==> src/rtl/hazard_ctrl_if.sv <==
// Datapath <-> hazard control bundle: stage status in, latch enables/flushes and statistics out.
// master = datapath side, slave = hazard_ctrl.
interface hazard_ctrl_if #(parameter int CNT_W = 16);
  logic             ihit;
  logic             dhit;
  logic [4:0]       dc_rs;
  logic [4:0]       dc_rt;
  logic             dc_uses_rt;
  logic             ex_d_ren;
  logic [4:0]       ex_wsel;
  logic             ex_branch_taken;
  logic             ex_halt;
  logic             mem_dreq;
  logic             pc_en;
  logic             ifdc_en;
  logic             dcex_en;
  logic             exmem_en;
  logic             memwb_en;
  logic             ifdc_flush;
  logic             dcex_flush;
  logic             exmem_flush;
  logic             halt;
  logic [CNT_W-1:0] stall_cnt;
  logic [CNT_W-1:0] flush_cnt;

  modport master (
    output ihit, dhit, dc_rs, dc_rt, dc_uses_rt, ex_d_ren, ex_wsel,
           ex_branch_taken, ex_halt, mem_dreq,
    input  pc_en, ifdc_en, dcex_en, exmem_en, memwb_en,
           ifdc_flush, dcex_flush, exmem_flush, halt, stall_cnt, flush_cnt
  );

  modport slave (
    input  ihit, dhit, dc_rs, dc_rt, dc_uses_rt, ex_d_ren, ex_wsel,
           ex_branch_taken, ex_halt, mem_dreq,
    output pc_en, ifdc_en, dcex_en, exmem_en, memwb_en,
           ifdc_flush, dcex_flush, exmem_flush, halt, stall_cnt, flush_cnt
  );
endinterface

==> src/rtl/hazard_ctrl.sv <==
// 5-stage pipeline hazard control: enables/flushes are combinational (0 cycles), halt and counters registered.
// A pending dcache miss freezes the whole pipe; halt drains EX/MEM/WB then parks until reset.
module hazard_ctrl #(
  parameter int CNT_W = 16
) (
  input logic         CLK,
  input logic         RST,
  hazard_ctrl_if.slave hif
);

  typedef enum logic [1:0] {
    RUN    = 2'b00,
    DRAIN  = 2'b01,
    HALTED = 2'b10
  } state_t;

  state_t           state;
  state_t           state_nxt;
  logic             memwait;
  logic             loaduse;
  logic             flush_evt;
  logic             pc_en;
  logic             ifdc_en;
  logic             dcex_en;
  logic             exmem_en;
  logic             memwb_en;
  logic             ifdc_flush;
  logic             dcex_flush;
  logic             exmem_flush;
  logic             halt_q;
  logic [CNT_W-1:0] stall_q;
  logic [CNT_W-1:0] flush_q;

  assign memwait = hif.mem_dreq & ~hif.dhit;

  // A load into $0 never produces a value, so it cannot create a dependency.
  assign loaduse = hif.ex_d_ren & (hif.ex_wsel != 5'd0) &
                   ((hif.ex_wsel == hif.dc_rs) |
                    (hif.dc_uses_rt & (hif.ex_wsel == hif.dc_rt)));

  always_comb begin
    state_nxt   = state;
    pc_en       = 1'b0;
    ifdc_en     = 1'b0;
    dcex_en     = 1'b0;
    exmem_en    = 1'b0;
    memwb_en    = 1'b0;
    ifdc_flush  = 1'b0;
    dcex_flush  = 1'b0;
    exmem_flush = 1'b0;
    flush_evt   = 1'b0;
    case (state)
      RUN: begin
        if (memwait) begin
          state_nxt = RUN;
        end else if (hif.ex_halt) begin
          state_nxt  = DRAIN;
          dcex_en    = 1'b1;
          exmem_en   = 1'b1;
          memwb_en   = 1'b1;
          dcex_flush = 1'b1;
        end else if (hif.ex_branch_taken) begin
          pc_en      = 1'b1;
          ifdc_en    = 1'b1;
          dcex_en    = 1'b1;
          exmem_en   = 1'b1;
          memwb_en   = 1'b1;
          ifdc_flush = 1'b1;
          dcex_flush = 1'b1;
          flush_evt  = 1'b1;
        end else if (loaduse) begin
          dcex_en    = 1'b1;
          exmem_en   = 1'b1;
          memwb_en   = 1'b1;
          dcex_flush = 1'b1;
        end else if (!hif.ihit) begin
          ifdc_en    = 1'b1;
          dcex_en    = 1'b1;
          exmem_en   = 1'b1;
          memwb_en   = 1'b1;
          ifdc_flush = 1'b1;
        end else begin
          pc_en    = 1'b1;
          ifdc_en  = 1'b1;
          dcex_en  = 1'b1;
          exmem_en = 1'b1;
          memwb_en = 1'b1;
        end
      end
      DRAIN: begin
        exmem_en = ~memwait;
        memwb_en = ~memwait;
        if (!hif.mem_dreq || hif.dhit) state_nxt = HALTED;
      end
      HALTED: state_nxt = HALTED;
      default: state_nxt = RUN;
    endcase
  end

  always_ff @(posedge CLK) begin
    if (RST) begin
      state   <= RUN;
      halt_q  <= 1'b0;
      stall_q <= '0;
      flush_q <= '0;
    end else begin
      state  <= state_nxt;
      halt_q <= (state_nxt == HALTED);
      if (!pc_en && (stall_q != '1)) stall_q <= stall_q + 1'b1;
      if (flush_evt && (flush_q != '1)) flush_q <= flush_q + 1'b1;
    end
  end

  assign hif.pc_en       = pc_en;
  assign hif.ifdc_en     = ifdc_en;
  assign hif.dcex_en     = dcex_en;
  assign hif.exmem_en    = exmem_en;
  assign hif.memwb_en    = memwb_en;
  assign hif.ifdc_flush  = ifdc_flush;
  assign hif.dcex_flush  = dcex_flush;
  assign hif.exmem_flush = exmem_flush;
  assign hif.halt        = halt_q;
  assign hif.stall_cnt   = stall_q;
  assign hif.flush_cnt   = flush_q;

endmodule

==> src/flat_wrapper.sv <==
// flat-port wrapper written by rule: the top's interface ports become plain ports
module hazard_ctrl_flat 
#(
  parameter int CNT_W = 16
)
  (CLK, RST, hif_ihit, hif_dhit, hif_dc_rs, hif_dc_rt, hif_dc_uses_rt, hif_ex_d_ren, hif_ex_wsel, hif_ex_branch_taken, hif_ex_halt, hif_mem_dreq, hif_pc_en, hif_ifdc_en, hif_dcex_en, hif_exmem_en, hif_memwb_en, hif_ifdc_flush, hif_dcex_flush, hif_exmem_flush, hif_halt, hif_stall_cnt, hif_flush_cnt);
  hazard_ctrl_if #(.CNT_W(CNT_W)) hif_i ();
  input logic CLK;
  input logic RST;
  input wire logic [$bits(hif_i.ihit)-1:0] hif_ihit;
  input wire logic [$bits(hif_i.dhit)-1:0] hif_dhit;
  input wire logic [$bits(hif_i.dc_rs)-1:0] hif_dc_rs;
  input wire logic [$bits(hif_i.dc_rt)-1:0] hif_dc_rt;
  input wire logic [$bits(hif_i.dc_uses_rt)-1:0] hif_dc_uses_rt;
  input wire logic [$bits(hif_i.ex_d_ren)-1:0] hif_ex_d_ren;
  input wire logic [$bits(hif_i.ex_wsel)-1:0] hif_ex_wsel;
  input wire logic [$bits(hif_i.ex_branch_taken)-1:0] hif_ex_branch_taken;
  input wire logic [$bits(hif_i.ex_halt)-1:0] hif_ex_halt;
  input wire logic [$bits(hif_i.mem_dreq)-1:0] hif_mem_dreq;
  output wire logic [$bits(hif_i.pc_en)-1:0] hif_pc_en;
  output wire logic [$bits(hif_i.ifdc_en)-1:0] hif_ifdc_en;
  output wire logic [$bits(hif_i.dcex_en)-1:0] hif_dcex_en;
  output wire logic [$bits(hif_i.exmem_en)-1:0] hif_exmem_en;
  output wire logic [$bits(hif_i.memwb_en)-1:0] hif_memwb_en;
  output wire logic [$bits(hif_i.ifdc_flush)-1:0] hif_ifdc_flush;
  output wire logic [$bits(hif_i.dcex_flush)-1:0] hif_dcex_flush;
  output wire logic [$bits(hif_i.exmem_flush)-1:0] hif_exmem_flush;
  output wire logic [$bits(hif_i.halt)-1:0] hif_halt;
  output wire logic [$bits(hif_i.stall_cnt)-1:0] hif_stall_cnt;
  output wire logic [$bits(hif_i.flush_cnt)-1:0] hif_flush_cnt;
  assign hif_i.ihit = hif_ihit;
  assign hif_i.dhit = hif_dhit;
  assign hif_i.dc_rs = hif_dc_rs;
  assign hif_i.dc_rt = hif_dc_rt;
  assign hif_i.dc_uses_rt = hif_dc_uses_rt;
  assign hif_i.ex_d_ren = hif_ex_d_ren;
  assign hif_i.ex_wsel = hif_ex_wsel;
  assign hif_i.ex_branch_taken = hif_ex_branch_taken;
  assign hif_i.ex_halt = hif_ex_halt;
  assign hif_i.mem_dreq = hif_mem_dreq;
  assign hif_pc_en = hif_i.pc_en;
  assign hif_ifdc_en = hif_i.ifdc_en;
  assign hif_dcex_en = hif_i.dcex_en;
  assign hif_exmem_en = hif_i.exmem_en;
  assign hif_memwb_en = hif_i.memwb_en;
  assign hif_ifdc_flush = hif_i.ifdc_flush;
  assign hif_dcex_flush = hif_i.dcex_flush;
  assign hif_exmem_flush = hif_i.exmem_flush;
  assign hif_halt = hif_i.halt;
  assign hif_stall_cnt = hif_i.stall_cnt;
  assign hif_flush_cnt = hif_i.flush_cnt;
  hazard_ctrl #(.CNT_W(CNT_W)) u_core (.CLK(CLK), .RST(RST), .hif(hif_i));
endmodule
==> config.mk <==
export PLATFORM = ihp-sg13g2
export DESIGN_NAME = hazard_ctrl_flat
export DESIGN_NICKNAME = d
export VERILOG_FILES = /design/src/rtl/hazard_ctrl_if.sv /design/src/rtl/hazard_ctrl.sv /design/src/flat_wrapper.sv
export SDC_FILE = /design/constraint.sdc
export NUM_CORES = 1
export LEC_CHECK = 0
export BUFFER_PORTS_ARGS = -buffer_cell sg13g2_buf_2
export CORE_MARGIN = 20
export CORE_UTILIZATION = 27
export CTS_BUF_LIST = sg13g2_buf_2 sg13g2_buf_4 sg13g2_buf_8
export CTS_CLUSTER_SIZE = 4
export DETAILED_ROUTE_END_ITERATION = 16
export PLACE_DENSITY = 0.57
export SYNTH_ARGS = -nofsm -noshare
export SYNTH_HDL_FRONTEND = slang
export SYNTH_SLANG_ARGS = --single-unit
==> constraint.sdc <==
create_clock -name CLK -period 2.4 [get_ports CLK]
set_input_delay 0.48 -clock CLK [delete_from_list [all_inputs] [get_ports CLK]]
set_output_delay 0.48 -clock CLK [all_outputs]
set_load 0.01 [all_outputs]
==> results of run 1 <==
sequential cells by signal (all words and copies together), names as in the netlist:
| register | flops |
|---|---|
| u_core.hif.flush_cnt | 16 |
| u_core.hif.stall_cnt | 16 |
| u_core.hif.halt | 1 |
| u_core.state | 1 |
cells by family (layout without fill, tap and decap cells):
kind of cell | after synthesis | count (layout)
flops | 34 | 34
buf+inv | 30 | 105
compound gates | 19 | 19
simple gates | 122 | 122
xor+xnor | 22 | 22
other cells | 2 | 35
mux | 11 | 11
power by group through the flow:
stage | Combinational, W | Clock, W | Sequential (W)
global placement | 0.0000962 | 0 | 0.000792
floorplan | 0.0000627 | 0 | 0.000792
detailed placement | 0.0000973 | 0 | 0.000792
finish | 0.0000970 | 0.000280 | 0.000783
global route | 0.000108 | 0.000318 | 0.000783
CTS | 0.0000978 | 0.000293 | 0.000783
area by class of cell:
type | instances | area [µm²]
Clock buffer | 9 | 131
Clock inverter | 6 | 32.7
Fill cell | 901 | 8680
Inverter | 19 | 103
Multi-Input combinational cell | 174 | 1840
Sequential cell | 34 | 1670
Tie cell | 35 | 254
Timing Repair Buffer | 71 | 630
worst max-delay path, cell delays in order:
cell     delay, ns
buf_2         0.07
or4_2         0.25
o21ai_1       0.12
nor2_1        0.07
nor3_1        0.12
a21o_1        0.13
buf_2         0.08
metrics by stage:
stage | worst slack [ns] | hold slack [ns] | std cells | instance area [µm²] | total power (W)
after CTS | 0.585 | 0.340 | 348 | 4660 | 0.00117
after global routing | 0.505 | 0.354 | 348 | 4660 | 0.00121
after detailed placement | 0.493 | 0.325 | 333 | 4490 | 0.000890
after global placement | 0.555 | 0.323 | 333 | 4490 | 0.000888
final | 0.589 | 0.333 | 348 | 4660 | 0.00116
after floorplan | 0.738 | 0.312 | 273 | 4010 | 0.000855
synthesized netlist by cell type (all sizes together) (2+ instances only):
library cell and instances:
nand2b 2, nor3 15, and3 2, nor4 3
and4 4, nand2 8, and2 3, buf 10
a221oi 2, nor2 39, or2 4, dfrbpq 34
a21oi 8, inv 19, mux2 11, xnor2 13
o21ai 3, a21o 5, nor2b 13, nand4 7
or4 2, nand3 19, xor2 9
per-layer routing:
| layer | vias to the layer above | track usage (%) | wire length, µm |
|---|---|---|---|
| Metal3 | 5 | 6.87 | 3700 |
| Metal5 | - | 0 | 0 |
| Metal1 | 1010 | - | - |
| Metal4 | 0 | 0 | 37 |
| Metal2 | 760 | 9.78 | 3790 |
worst paths after layout:
kind,start,end,cells after the start
hold reg to reg,u_core.hif.flush_cnt[15],u_core.hif.flush_cnt[15],2
hold / removal,u_core.hif.flush_cnt[15],u_core.hif.flush_cnt[15],2
setup / recovery,hif_ex_wsel[0],hif_ifdc_flush,7
setup reg to reg,u_core.hif.stall_cnt[6],u_core.hif.stall_cnt[3],6
cells in the final DEF, fill, tap and decap left out, drive strengths merged, types with 3 or more instances in the layout:
cell / n
a21oi: 8
buf: 80
and2: 3
and4: 4
a21o: 5
nand2: 8
or2: 4
nand3: 19
xor2: 9
inv: 25
dfrbpq: 34
xnor2: 13
nor2: 39
nor3: 15
o21ai: 3
nor2b: 13
mux2: 11
tiehi: 34
nor4: 3
nand4: 7
==> flow_metrics.tcl, run 1 <==
set metrics [dict create \
    final_layout_size_suffix_gt1_share_pct 22.1 \
    grt_remaining_overflow 0 \
    synthXorXnorAreaFrac_pct 8.46 \
    finalClockSkew_ns 0.00421 \
    final.setup.tns_ns 0 \
    post_synth_and_or_nand_nor_area_fraction_pct 29.6 \
    route.antenna.remaining_nets 0 \
    max-slew-margin-rel_pct 86.7 \
    die-width_um 158 \
    timing.critical_path.to_type "primary output" \
    timing.final.setup_violations 0 \
    synth_ff_type "dfrbpq_1" \
    fanout_violations 0 \
    avgRoutedWirePerCell_um 21.6 \
    maximum_number_of_pins_on_one_net_before_global_route_repair 9 \
    floorplan_row_count 30 \
    post_syn_area_mm2 0.00377 \
    netSwitchingFraction_pct 16.9 \
    grt_first_pass_wirelength_um 11400 \
    final-hold-violation-count 0 \
    drc 0 \
    insertion_delay_ns 0.22 \
    dp_hpwl_um 6160 \
    cts.repair_timing.setup_buffer_count 0 \
    cp_data_arrival_time_ns 1.33 \
    cts.htree.levels 3 \
    utilization_pct 34.9 \
    worst_slew_pin_slew_ns 0.334 \
    gpl.final_weighted_congestion 0.489 \
    port_buffer_cells 63 \
    antenna_found_initial 0 \
    static-leakage-power_nw 552 \
    synth_largest_area_cell "dfrbpq_1" \
    portion_of_synthesized_cell_area_occupied_by_the_leading_cell_type_pct 44.1 \
    tritoncts "built" \
    min_period_ns 1.81 \
    final_min_period_over_clock_period_pct 75.5 \
    ys_top_cells_by_area "dfrbpq_1 44%, nor2_1 7.5%, mux2_1 5.3%, xnor2_1 5.0%, nand3_1 4.6%" \
    cts_resized 0 \
    effective_utilization_at_floorplan_pct 28.3 \
    cell_internal_pwr_w 0.000964 \
    synth-compound-area-share_pct 5.38 \
    grt_util_all_layers_pct 4.08 \
    p_per_area_mw_per_mm2 249 \
    max-vdd-ir-drop_mv 3.58 \
    die-area_mm2 0.0250 \
    antenna-diode-count 0 \
    first_global_vias 1829 \
    cts-root-buf "buf_4" \
    count_of_mapped_cells_out_of_synthesis 240 \
    timing.max_cap.violations 0 \
    areaGrowthSynthToFinish_pct 23.4 \
    p_switching_w 0.000196 \
    power_frac_clock_pct 24.1 \
    holdCritPathClass "reg2reg" \
    dr.pass1.iters 4 \
    pwr-share-comb_pct 8.4 \
    muxShareOfSynthArea_pct 5.29 \
    worstSetupPathType "in2out" \
    yosys_register_bits 34 \
    detailroute.via_count 1775 \
    clk_pin_slew_ns 0.04 \
    vias_per_cell 5.10 \
    outcome "complete, no violations" \
    ff2ff_setup_slack_ns 1.02 \
    crit_fanout 3 \
    final_max_slew_viol_count 0 \
    num_io_pins 65 \
    main_combinational_cell_family_by_area_after_synthesis "simple AND/OR/NAND/NOR gates" \
    fmaxAchievable_mhz 552 \
    chipHeight_um 158 \
    synth_seq_area_share_pct 44.1 \
    drt_wl_total_um 7530 \
    holdBufCountCts 0 \
    cts_buffer_depth 2 \
    drt-initial-drc-count 41 \
    timing.critical_path.required_ns 1.92 \
    yosysWarningCount 1 \
    cts-buffers-inserted 9 \
    cts.sink_count 34 \
    timing.critical_path.from_type "input pin" \
    flop_pwr_share_pct 67.5 \
    post_synth.cell_area_avg_um2 15.7 \
    rsz_0062_raised_after_global_routing "false" \
    core_area_mm2 0.0133 \
    final_net_count 368 \
    nWellTaps 0 \
    ys_types 34 \
]
No activity file was read; power rests on OpenSTA's default activity.
==> inputs of run 2 (changes only) <==
--- a/config.mk
+++ b/config.mk
@@ -11,7 +11,7 @@
 export CTS_BUF_LIST = sg13g2_buf_2 sg13g2_buf_4 sg13g2_buf_8
 export CTS_CLUSTER_SIZE = 4
 export DETAILED_ROUTE_END_ITERATION = 16
-export PLACE_DENSITY = 0.57
+export PLACE_DENSITY = 0.59
 export SYNTH_ARGS = -nofsm -noshare
 export SYNTH_HDL_FRONTEND = slang
 export SYNTH_SLANG_ARGS = --single-unit
==> constraint.sdc (replaced) <==
create_clock -name CLK -period 1.6 [get_ports CLK]
set_input_delay 0.32 -clock CLK [delete_from_list [all_inputs] [get_ports CLK]]
set_output_delay 0.32 -clock CLK [all_outputs]
set_load 0.01 [all_outputs]
==> run 2 against run 1 <==
  * Routed wire length down 2.3%
  * Global-route usage about the same
  * Sequential power up 49%
  * Combinational power increased by 54%
  * Setup slack got worse by 0.48 ns
  * Register-to-register slack lost 0.82 ns
  * Clock skew grew 0.0018 ns
==> flow_metrics.tcl, run 2 (synthesized netlist as in run 1, its figures left out) <==
set metrics [dict create \
    outcome "complete, no violations" \
    port_buffer_cells 63 \
    cp_common_cell "buf_2" \
    grt_remaining_overflow 0 \
    critPathMaxStageDelay_ns 0.25 \
    crit_fanout 3 \
    die-area_mm2 0.0250 \
    timing.critical_path.required_ns 1.28 \
    insertion_delay_ns 0.23 \
    ff2ff_path_depth 6 \
    floorplan_row_count 30 \
    cts.sink_count 34 \
    worstSetupPathType "in2out" \
    n_fill_cell 909 \
    p_per_area_mw_per_mm2 373 \
    crit-reg2reg-capture "u_core.hif.stall_cnt[3]" \
    drc 0 \
    max-slew-margin-rel_pct 88.9 \
    rsz_0062_raised_after_global_routing "false" \
    die-width_um 158 \
    cts_resized 0 \
    final_max_slew_viol_count 0 \
    critPathSlowestCell "or4_2" \
    first_global_vias 1918 \
    core_area_mm2 0.0133 \
    timing.final.setup_violations 0 \
    final-seq-area_mm2 0.00167 \
    timing.critical_path.to_type "primary output" \
    areaGrowthSynthToFinish_pct 24.8 \
    worst_reg2reg_path_startpoint "u_core.hif.stall_cnt[6]" \
    finalClockSkew_ns 0.00606 \
    final-hold-violation-count 0 \
    cts_buffer_depth 2 \
    final_net_count 373 \
    antenna-diode-count 0 \
    final_min_period_over_clock_period_pct 93.3 \
    grt_util_all_layers_pct 4.13 \
    num_io_pins 65 \
    static-leakage-power_nw 549 \
    holdCritPathClass "reg2reg" \
    avgRoutedWirePerCell_um 20.8 \
    setup.worst_path.start "hif_ex_wsel[0]" \
    final-instance-count-excl-fill 353 \
    tritoncts "built" \
    drt_wl_total_um 7360 \
    setup_slack_ns 0.107 \
    power_w 0.00176 \
    antenna_found_initial 0 \
    crit_path_cell_chain "buf_2 > or4_2 > o21ai_1 > nor2_1 > nor3_1 > a21o_1 > buf_2" \
    place_ws_ns 0.0413 \
    holdBufCountCts 0 \
    worst_slew_pin_slew_ns 0.278 \
    gpl.final_weighted_congestion 0.480 \
    min_period_ns 1.49 \
    dr.pass1.iters 4 \
    endpoint "hif_ifdc_flush" \
    dp_hpwl_um 6110 \
    cts.repair_timing.setup_buffer_count 0 \
    fmaxAchievable_mhz 670 \
    layout_common_cells "63 x buf_2, 39 x nor2_1, 34 x dfrbpq_1, 34 x tiehi, 25 x inv_1" \
    final_layout_size_suffix_gt1_share_pct 22.1 \
    cp_data_arrival_time_ns 1.17 \
    drt-initial-drc-count 97 \
    final_common_cell "buf_2" \
    cts-root-buf "buf_4" \
    timing.critical_path.from_type "input pin" \
    vias_per_cell 5.14 \
    maximum_number_of_pins_on_one_net_before_global_route_repair 9 \
    cts-buffers-inserted 9 \
    dpl.cell_count 338 \
    clk_pin_slew_ns 0.04 \
    nWellTaps 0 \
    fanout_violations 0 \
    effective_utilization_at_floorplan_pct 28.3 \
    timing.max_cap.violations 0 \
    final.setup.tns_ns 0 \
    grt_first_pass_wirelength_um 11400 \
    detailroute.via_count 1816 \
    chipHeight_um 158 \
    max-vdd-ir-drop_mv 2.77 \
    multi_input_area_mm2 0.00184 \
    cts.htree.levels 3 \
    ff2ff_setup_slack_ns 0.20 \
    route.antenna.remaining_nets 0 \
]
[run 2: report_power, final]
| part | total, W | internal [W] | switching [W] |
|---|---|---|---|
| combinational | 0.000149 | 0.0000689 | 0.0000800 |
| clock | 0.000434 | 0.000217 | 0.000216 |
| sequential | 0.00117 | 0.00116 | 0.0000102 |
| total | 0.00176 | 0.00145 | 0.000306 |
[run 2: layout make-up]
type | instances | area share, %
clock buffer | 9 | 2.77
clock inverter | 6 | 0.694
inverter | 19 | 2.20
multi-input combinational | 174 | 39.1
sequential | 34 | 35.4
tie | 35 | 5.39
timing repair buffer | 76 | 14.5
[run 2: layer usage]
layer	track usage, %	wire (µm)	vias to the layer above
Metal5	0	0	-
Metal4	0	38	0
Metal3	6.61	3550	13
Metal2	10.3	3760	780
Metal1	-	-	1023
[run 2: worst min path at each step]
stage / cells after the start / start / end
floorplan: 2 / u_core.hif.stall_cnt[15] / u_core.hif.stall_cnt[15]
global placement: 2 / u_core.hif.stall_cnt[15] / u_core.hif.stall_cnt[15]
detailed placement: 2 / u_core.hif.stall_cnt[15] / u_core.hif.stall_cnt[15]
CTS: 2 / u_core.hif.stall_cnt[15] / u_core.hif.stall_cnt[15]
global route: 4 / hif_dhit / u_core.state[0]
finish: 2 / u_core.hif.stall_cnt[15] / u_core.hif.stall_cnt[15]
[run 2: per-stage QoR]
stage | utilization [%] | area, µm² | hold WS, ns
floorplan | - | 4010 | 0.312
global route | 35.3 | 4710 | 0.342
global placement | 34.1 | 4550 | 0.311
CTS | 35.3 | 4710 | 0.326
finish | 35.3 | 4710 | 0.321
detailed placement | 34.1 | 4550 | 0.312
[run 2: critical path: cells and delay by family]
kind | cells | cell delay, ns
and+or+nand+nor | 3 | 0.44
buffers and inverters | 2 | 0.15
AOI/OAI and AO/OA | 2 | 0.26
